--- src/rtl/codificacao_pkg.sv ---
// Shared definitions for the 4-bit Gray coding system (encoder/decoder pair).
package codificacao_pkg;

    localparam int CODE_W = 4;

    typedef enum logic [1:0] {
        EST_IDLE   = 2'd0,
        EST_DECODE = 2'd1,
        EST_DONE   = 2'd2
    } estado_t;

    // Whole-word Gray-to-binary conversion, handy as a reference in benches.
    function automatic logic [CODE_W-1:0] gray_para_bin(input logic [CODE_W-1:0] g);
        logic [CODE_W-1:0] b;
        b[CODE_W-1] = g[CODE_W-1];
        for (int i = CODE_W - 2; i >= 0; i--) begin
            b[i] = b[i+1] ^ g[i];
        end
        return b;
    endfunction

endpackage

--- src/rtl/detector_borda.sv ---
// Registered rising-edge detector: one-cycle pulse when the input goes 0 -> 1.
module detector_borda (
    input  logic clk,
    input  logic reset,
    input  logic sinal,
    output logic pulso
);

    logic sinal_q;
    logic sinal_d;

    // Next value of the delayed copy is simply the current input.
    always_comb begin
        sinal_d = sinal;
    end

    // Delayed copy clears on reset so an input already high right after release counts as an edge.
    always_ff @(posedge clk) begin
        if (reset) begin
            sinal_q <= 1'b0;
        end else begin
            sinal_q <= sinal_d;
        end
    end

    assign pulso = sinal & ~sinal_q;

endmodule

--- src/rtl/decodificador_gray.sv ---
// Serial Gray-to-binary decoder: captures S3..S0 on a rising edge of ready,
// rebuilds the binary word MSB first (one bit per clock), then pulses valid.
module decodificador_gray
    import codificacao_pkg::*;
#(
    parameter int COUNT_W = 8
) (
    input  logic               clk,
    input  logic               reset,
    input  logic               S3,
    input  logic               S2,
    input  logic               S1,
    input  logic               S0,
    input  logic               ready,
    output logic               A,
    output logic               B,
    output logic               C,
    output logic               D,
    output logic               valid,
    output logic               busy,
    output logic               overrun,
    output logic [COUNT_W-1:0] count
);

    estado_t              estado_q, estado_d;
    logic [CODE_W-1:0]    codigo_q, codigo_d;
    logic [CODE_W-1:0]    acc_q, acc_d;
    logic [1:0]           idx_q, idx_d;
    logic [CODE_W-1:0]    saida_q, saida_d;
    logic                 valid_q, valid_d;
    logic                 overrun_q, overrun_d;
    logic [COUNT_W-1:0]   count_q, count_d;
    logic                 inicio;
    logic                 bit_novo;

    detector_borda u_borda (
        .clk   (clk),
        .reset (reset),
        .sinal (ready),
        .pulso (inicio)
    );

    // Current decoded bit: the MSB copies the Gray bit, lower bits XOR with the bit above.
    always_comb begin
        if (idx_q == 2'd3) begin
            bit_novo = codigo_q[3];
        end else begin
            bit_novo = acc_q[idx_q + 2'd1] ^ codigo_q[idx_q];
        end
    end

    // FSM next-state and datapath updates.
    always_comb begin
        estado_d  = estado_q;
        codigo_d  = codigo_q;
        acc_d     = acc_q;
        idx_d     = idx_q;
        saida_d   = saida_q;
        valid_d   = 1'b0;
        overrun_d = overrun_q;
        count_d   = count_q;

        // A start edge while a word is in flight is dropped and flagged.
        if (inicio && (estado_q != EST_IDLE)) begin
            overrun_d = 1'b1;
        end

        case (estado_q)
            EST_IDLE: begin
                if (inicio) begin
                    codigo_d = {S3, S2, S1, S0};
                    acc_d    = '0;
                    idx_d    = 2'd3;
                    estado_d = EST_DECODE;
                end
            end
            EST_DECODE: begin
                acc_d[idx_q] = bit_novo;
                if (idx_q == 2'd0) begin
                    // Outputs, valid and count are committed on the edge into DONE,
                    // so they are all visible together during the DONE cycle.
                    saida_d  = {acc_q[3:1], bit_novo};
                    valid_d  = 1'b1;
                    count_d  = count_q + 1'b1;
                    estado_d = EST_DONE;
                end else begin
                    idx_d = idx_q - 2'd1;
                end
            end
            EST_DONE: begin
                estado_d = EST_IDLE;
            end
            default: begin
                estado_d = EST_IDLE;
            end
        endcase
    end

    // State registers; reset wins over any event in the same cycle.
    always_ff @(posedge clk) begin
        if (reset) begin
            estado_q  <= EST_IDLE;
            codigo_q  <= '0;
            acc_q     <= '0;
            idx_q     <= 2'd0;
            saida_q   <= '0;
            valid_q   <= 1'b0;
            overrun_q <= 1'b0;
            count_q   <= '0;
        end else begin
            estado_q  <= estado_d;
            codigo_q  <= codigo_d;
            acc_q     <= acc_d;
            idx_q     <= idx_d;
            saida_q   <= saida_d;
            valid_q   <= valid_d;
            overrun_q <= overrun_d;
            count_q   <= count_d;
        end
    end

    assign {A, B, C, D} = saida_q;
    assign valid        = valid_q;
    assign busy         = (estado_q != EST_IDLE);
    assign overrun      = overrun_q;
    assign count        = count_q;

endmodule

--- config.mk ---
export PLATFORM = asap7
export DESIGN_NAME = decodificador_gray
export DESIGN_NICKNAME = d
export VERILOG_FILES = /design/src/rtl/codificacao_pkg.sv /design/src/rtl/detector_borda.sv /design/src/rtl/decodificador_gray.sv
export SDC_FILE = /design/constraint.sdc
export NUM_CORES = 1
export LEC_CHECK = 0
export ABC_AREA = 0
export ABC_CLOCK_PERIOD_IN_PS = 190
export BUFFER_PORTS_ARGS = -buffer_cell BUFx2_ASAP7_75t_R
export CORE_ASPECT_RATIO = 1.2
export CORE_MARGIN = 1
export CORE_UTILIZATION = 35
export CORNER = BC
export CTS_BUF_LIST = BUFx8_ASAP7_75t_R
export CTS_CLUSTER_SIZE = 40
export DETAILED_ROUTE_END_ITERATION = 8
export PLACE_DENSITY = 0.55
export SLEW_MARGIN = 10
export SYNTH_ARGS = -nofsm -noshare
export SYNTH_HDL_FRONTEND = slang
export SYNTH_HIERARCHICAL = 1
export SYNTH_MINIMUM_KEEP_SIZE = 0
export SYNTH_SLANG_ARGS = --single-unit
export TNS_END_PERCENT = 1
--- constraint.sdc ---
# times in ps, capacitances in fF
create_clock -name clk -period 190 [get_ports clk]
set_input_delay 28.5 -clock clk [delete_from_list [all_inputs] [get_ports clk]]
set_output_delay 28.5 -clock clk [all_outputs]
set_load 1 [all_outputs]
# Word-level counts from Yosys, hierarchy flattened
# Cells that the tools add are included.
# totals
regBits	27
wordCells	53
# op_classes
addsub	3
order_cmp	3
n_eq_ne	5
muxes	17
bitwise	4
n_reduce_logical	12
# ops
cell	count
$add 8x1->8 const B	1
$mux 2	4
$pmux 2 s2	2
$pmux 4 s2	1
$reduce_and 2->1	4
$lt 2x3->1 const B	2
$ne 2x2->1 const B	3
$mux 1	5
$bmux 1 s2	2
$bwmux 4	1
$logic_not 2->1	2
$mux 4	1
$reduce_bool 2->1	2
$reduce_and 3->1	1
$add 2x1->2 const B	1
$demux 1 s2	1
$eq 2x1->1 const B	1
$eq 2x2->1 const B	1
$ge 2x1->1 const B	1
$logic_and 1x1->1	2
$not 1->1	2
$reduce_or 2->1	1
$sub 2x1->2 const B	1
$and 1x1->1	1
$xor 1x1->1	1

# Depth between registers and ports, before layout
# depth
depth_word	7
ltp_mapped	6
ltp_nobuf	4

# By module
# The synthesis kept the hierarchy.
# modules_own_cells
module	instances	cells_each	area_each_um2	seq_area_each_um2
decodificador_gray	1	135	17.613	7.582
detector_borda	1	4	0.642	0.292

# Worst setup path after synthesis
# No wires, ideal clock.
# synth_path
path_kind	reg2reg
startpoint	reg count_q[3], in the netlist count[3]
endpoint	reg count_q[7], in the netlist count[7]
arrival_ps	148.2
path_slack_ps	26.5
path_stages_with_launch	5
period_less_slack_ps	163.5
path_cell_list	DFFHQNx1 > OR5x1 > OR5x1 > OAI21x1 > AND3x1
# synth_via
elab_chain_len	1
# synth_rtl
element	line	source
from (decl)	decodificador_gray.sv:32	logic [COUNT_W-1:0] count_q, count_d;
from (signal assigned)	decodificador_gray.sv:118	count_q <= count_d;
$add 8x1->8	decodificador_gray.sv:84	count_d = count_q + 1'b1;
# Every way passes these cells.
# A chain may end at the register's enable or synchronous reset.

# Worst setup path in the final report
# layout_path
startpoint	reg estado_q[1]
endpoint	out busy
# layout_via
elab_chain_len	1
# layout_rtl
element	line	source
from (decl)	decodificador_gray.sv:25	estado_t estado_q, estado_d;
from (signal assigned)	decodificador_gray.sv:111	estado_q <= estado_d;
$reduce_bool 2->1	decodificador_gray.sv:124	assign busy = (estado_q != EST_IDLE);
to (decl)	decodificador_gray.sv:20	output logic busy,
# Every way passes these cells.

==> flow_summary.yaml <==
grt:
  overflow: 0
  grtUsageTotal: 0.0491
  grt_pass1_wl_um: 541
  grt_pass1_vias: 1267
  grt_max_degree: 17
synthesis:
  synth_top_area_share: 0.431
  synth_seq_area_share: 0.431
  synth_comb_area_leader: "simple AND/OR/NAND/NOR gates"
  synth_compound_area_frac: 0.204
  synth_area_leader_cell: "DFFHQNx1"
  syn_avg_cell_area_um2: 0.131
  synth_fa_ha_area_frac: 0
  ys_types: 29
  synth_cells: 139
  ys_warn_count: 33
  synth-seq-cells: 27
  syn_nets: 146
  synth_xor_area_frac: 0.0272
  synth_simple_gate_area_frac: 0.231
  netlist_area_um2: 18.3
  synth_area_leaders: "DFFHQNx1, OA211x2, INVx1"
critical_path:
  endpoint_kind: "output port"
  crit_buf_inv: 2
  r2r_start: "idx_q[1]$_SDFFE_PP0P_"
  cp-endpoint: "busy"
  worstPathMaxFanout: 8
  r2r_slack_ps: 20
  critPathTopFamily: "flip-flops"
  timing.rr.end: "count[5]$_SDFFE_PP0P_"
  slowest_stage: "DFFHQNx1"
  path_cells: "AND2x2, INVx1, BUFx2"
  cp_num_cells: 3
  cp.required_ps: 162
  criticalPathCategory: "reg -> out"
  critPathLaunch: "estado_q[1]$_SDFFE_PP0P_"
  start_kind: "register"
  ff2ff_path_depth: 5
  arrival_ps: 142
  cpPeakStageDelay_ps: 54
clock_tree:
  cts.sinks: 27
  htreeDepth: 1
  cts_inserted_buffers: 3
  cts-resized-gates: 0
  post-cts-setup-buffer-count: 0
  clockBufferDepth: 2
  clkLatencyLatePin_ps: 36
  cts_hold_buf: 0
  ctsRootBufferMaster: "BUFx8"
  clkTransAtPathRegs_ps: 14
  cts_tree: "built"
place:
  post-place-ws_ps: 19.3
  place_congestion: 0.484
  placed_area_um2: 21.3
  io_buffer_count: 21
  hpwl_um: 249
cells_and_area:
  fin_util: 0.427
  diodes: 0
  n_fill_cell: 277
  area_delta_synth_final_pct: 19.6
  drive_above_1_share: 0.399
  finish.instance_area_um2: 21.8
  nets: 171
detailed_routing:
  drt_pass1_iterations: 2
  postRouteAntennaNets: 0
  dr.first_iter.drc_count: 43
  post-route-drc-count: 0
  wl_per_cell_um: 1.48
  drt_wl_total_um: 327
  vias: 1259
  vias_per_cell: 5.70
run_status:
  run_status: "completed"
floorplanning:
  pin_count: 22
  die-area_um2: 85.1
  coreArea_um2: 51.2
  rows: 29
  die_h_um: 9.91
  die_w_um: 8.59
  initial_core_util: 0.357
timing:
  fin_setup_tns_ps: 0
  maxSlewHeadroom: 0.789
  hold_ws_ps: 6.16
  worst-slew-pin-transition_ps: 67.5
  fmax_mhz: 5860
  fin_ws_ps: 19.2
  drv_slew: 0
  grt_setup_unrepaired: "false"
  fin_crit_sh: 0.899
  setup_viol: 0
  finalHoldViolCount: 0
  layout_min_cycle_time_ps: 171
  fin_skew_ps: 2.01
run:
  drv_cap: 0
power:
  ir_drop_uv: 4450
  leakagePower_nw: 13.6
  p_per_area_nw_per_um2: 21300
min_path:
  hold_class: "in -> reg"
## layer usage
| metal | vias to the layer above | routed length (um) | track usage |
|---|---|---|---|
| M7 | - | 0 | 0 |
| M6 | 0 | 0 | 0 |
| M5 | 0 | 10 | 0.0177 |
| M4 | 13 | 17 | 0.0161 |
| M3 | 41 | 167 | 0.104 |
| M2 | 689 | 132 | 0.0996 |
| M1 | 516 | - | - |
## cells in the final DEF, fill, tap and decap left out, types with 2 or more instances in the layout
master     n
BUFx3      6
BUFx2     21
OR2x2      3
INVx1     27
AND3x1     9
AO32x1     3
OR3x1      4
AO21x1     2
OA211x2   13
BUFx8      3
DFFHQNx1  27
AOI211x1   3
AND2x4     2
OR5x1      3
XNOR2x2    2
AND2x2     9
NAND2x1   12
OAI21x1    3
## worst min path at each step
stage                                from                          to  slack, ps  depth (start not counted)
floorplan                           reset       acc_q[3]$_SDFFE_PP0P_         23                          1
global placement    count[5]$_SDFFE_PP0P_       count[5]$_SDFFE_PP0P_         43                          1
detailed placement  count[5]$_SDFFE_PP0P_       count[5]$_SDFFE_PP0P_         44                          1
CTS                                 reset       acc_q[3]$_SDFFE_PP0P_          5                          2
global route                        reset       acc_q[3]$_SDFFE_PP0P_          6                          2
finish                              ready  u_borda/sinal_q$_SDFF_PP0_          6                          2
## where the power goes
group | switching, mW | internal, mW
Combinational | 0.0425 | 0.0428
Clock | 0.0677 | 0.0733
Sequential | 0.00813 | 0.231
## state kept, by name, indices dropped and copies added, names as in the netlist
name,cells
saida_q,4
codigo_q,4
estado_q,2
overrun,1
acc_q,4
idx_q,2
count,8
u_borda/sinal_q,1
valid,1
## final cells by class
type	count	area, um^2	area share
repair buffers	27	2.06	0.0942
well taps	58	1.69	0.0775
clock inverters	1	0.0437	0.00200
flip-flops and latches	27	7.87	0.361
clock buffers	3	0.525	0.0240
inverters	27	1.20	0.0548
multi-input cells	78	8.44	0.387
## worst reg2reg max path, delay by kind of cell, from the launching register on
family,cells,stage delay (ps)
buffers and inverters,1,20
flip-flops,1,45
AO/OA/AOI/OAI,1,11
AND/OR/NAND/NOR,3,83
## cell usage after synthesis
library cell / instances
AND4x2: 1
OR5x1: 3
AO32x1: 3
OR4x1: 1
AO221x1: 1
AOI21x1: 1
OAI22x1: 1
NAND2x1: 12
AO33x2: 1
AO21x1: 2
OR2x2: 3
BUFx2: 3
AOI211x1: 3
BUFx3: 1
INVx2: 1
INVx1: 26
XNOR2x1: 1
XNOR2x2: 2
OR3x1: 4
DFFHQNx1: 27
BUFx6f: 3
AND2x4: 2
OR4x2: 1
OA211x2: 13
AO221x2: 1
OA21x2: 1
AND2x2: 9
AND3x1: 9
OAI21x1: 3
## stage by stage
stage          instances  power, mW
2_1_floorplan        139      0.318
3_3_place_gp         217      0.331
3_5_place_dp         217      0.331
4_1_cts              221      0.467
5_1_grt              221      0.476
6_report             221      0.465
## kinds of logic (layout without fill, tap and decap cells)
kind of cell,after synthesis,count (layout)
flops,27,27
simple gates,45,45
compound gates,30,30
buf+inv,34,58
xor+xnor,3,3
No activity file was read; power rests on OpenSTA's default activity.
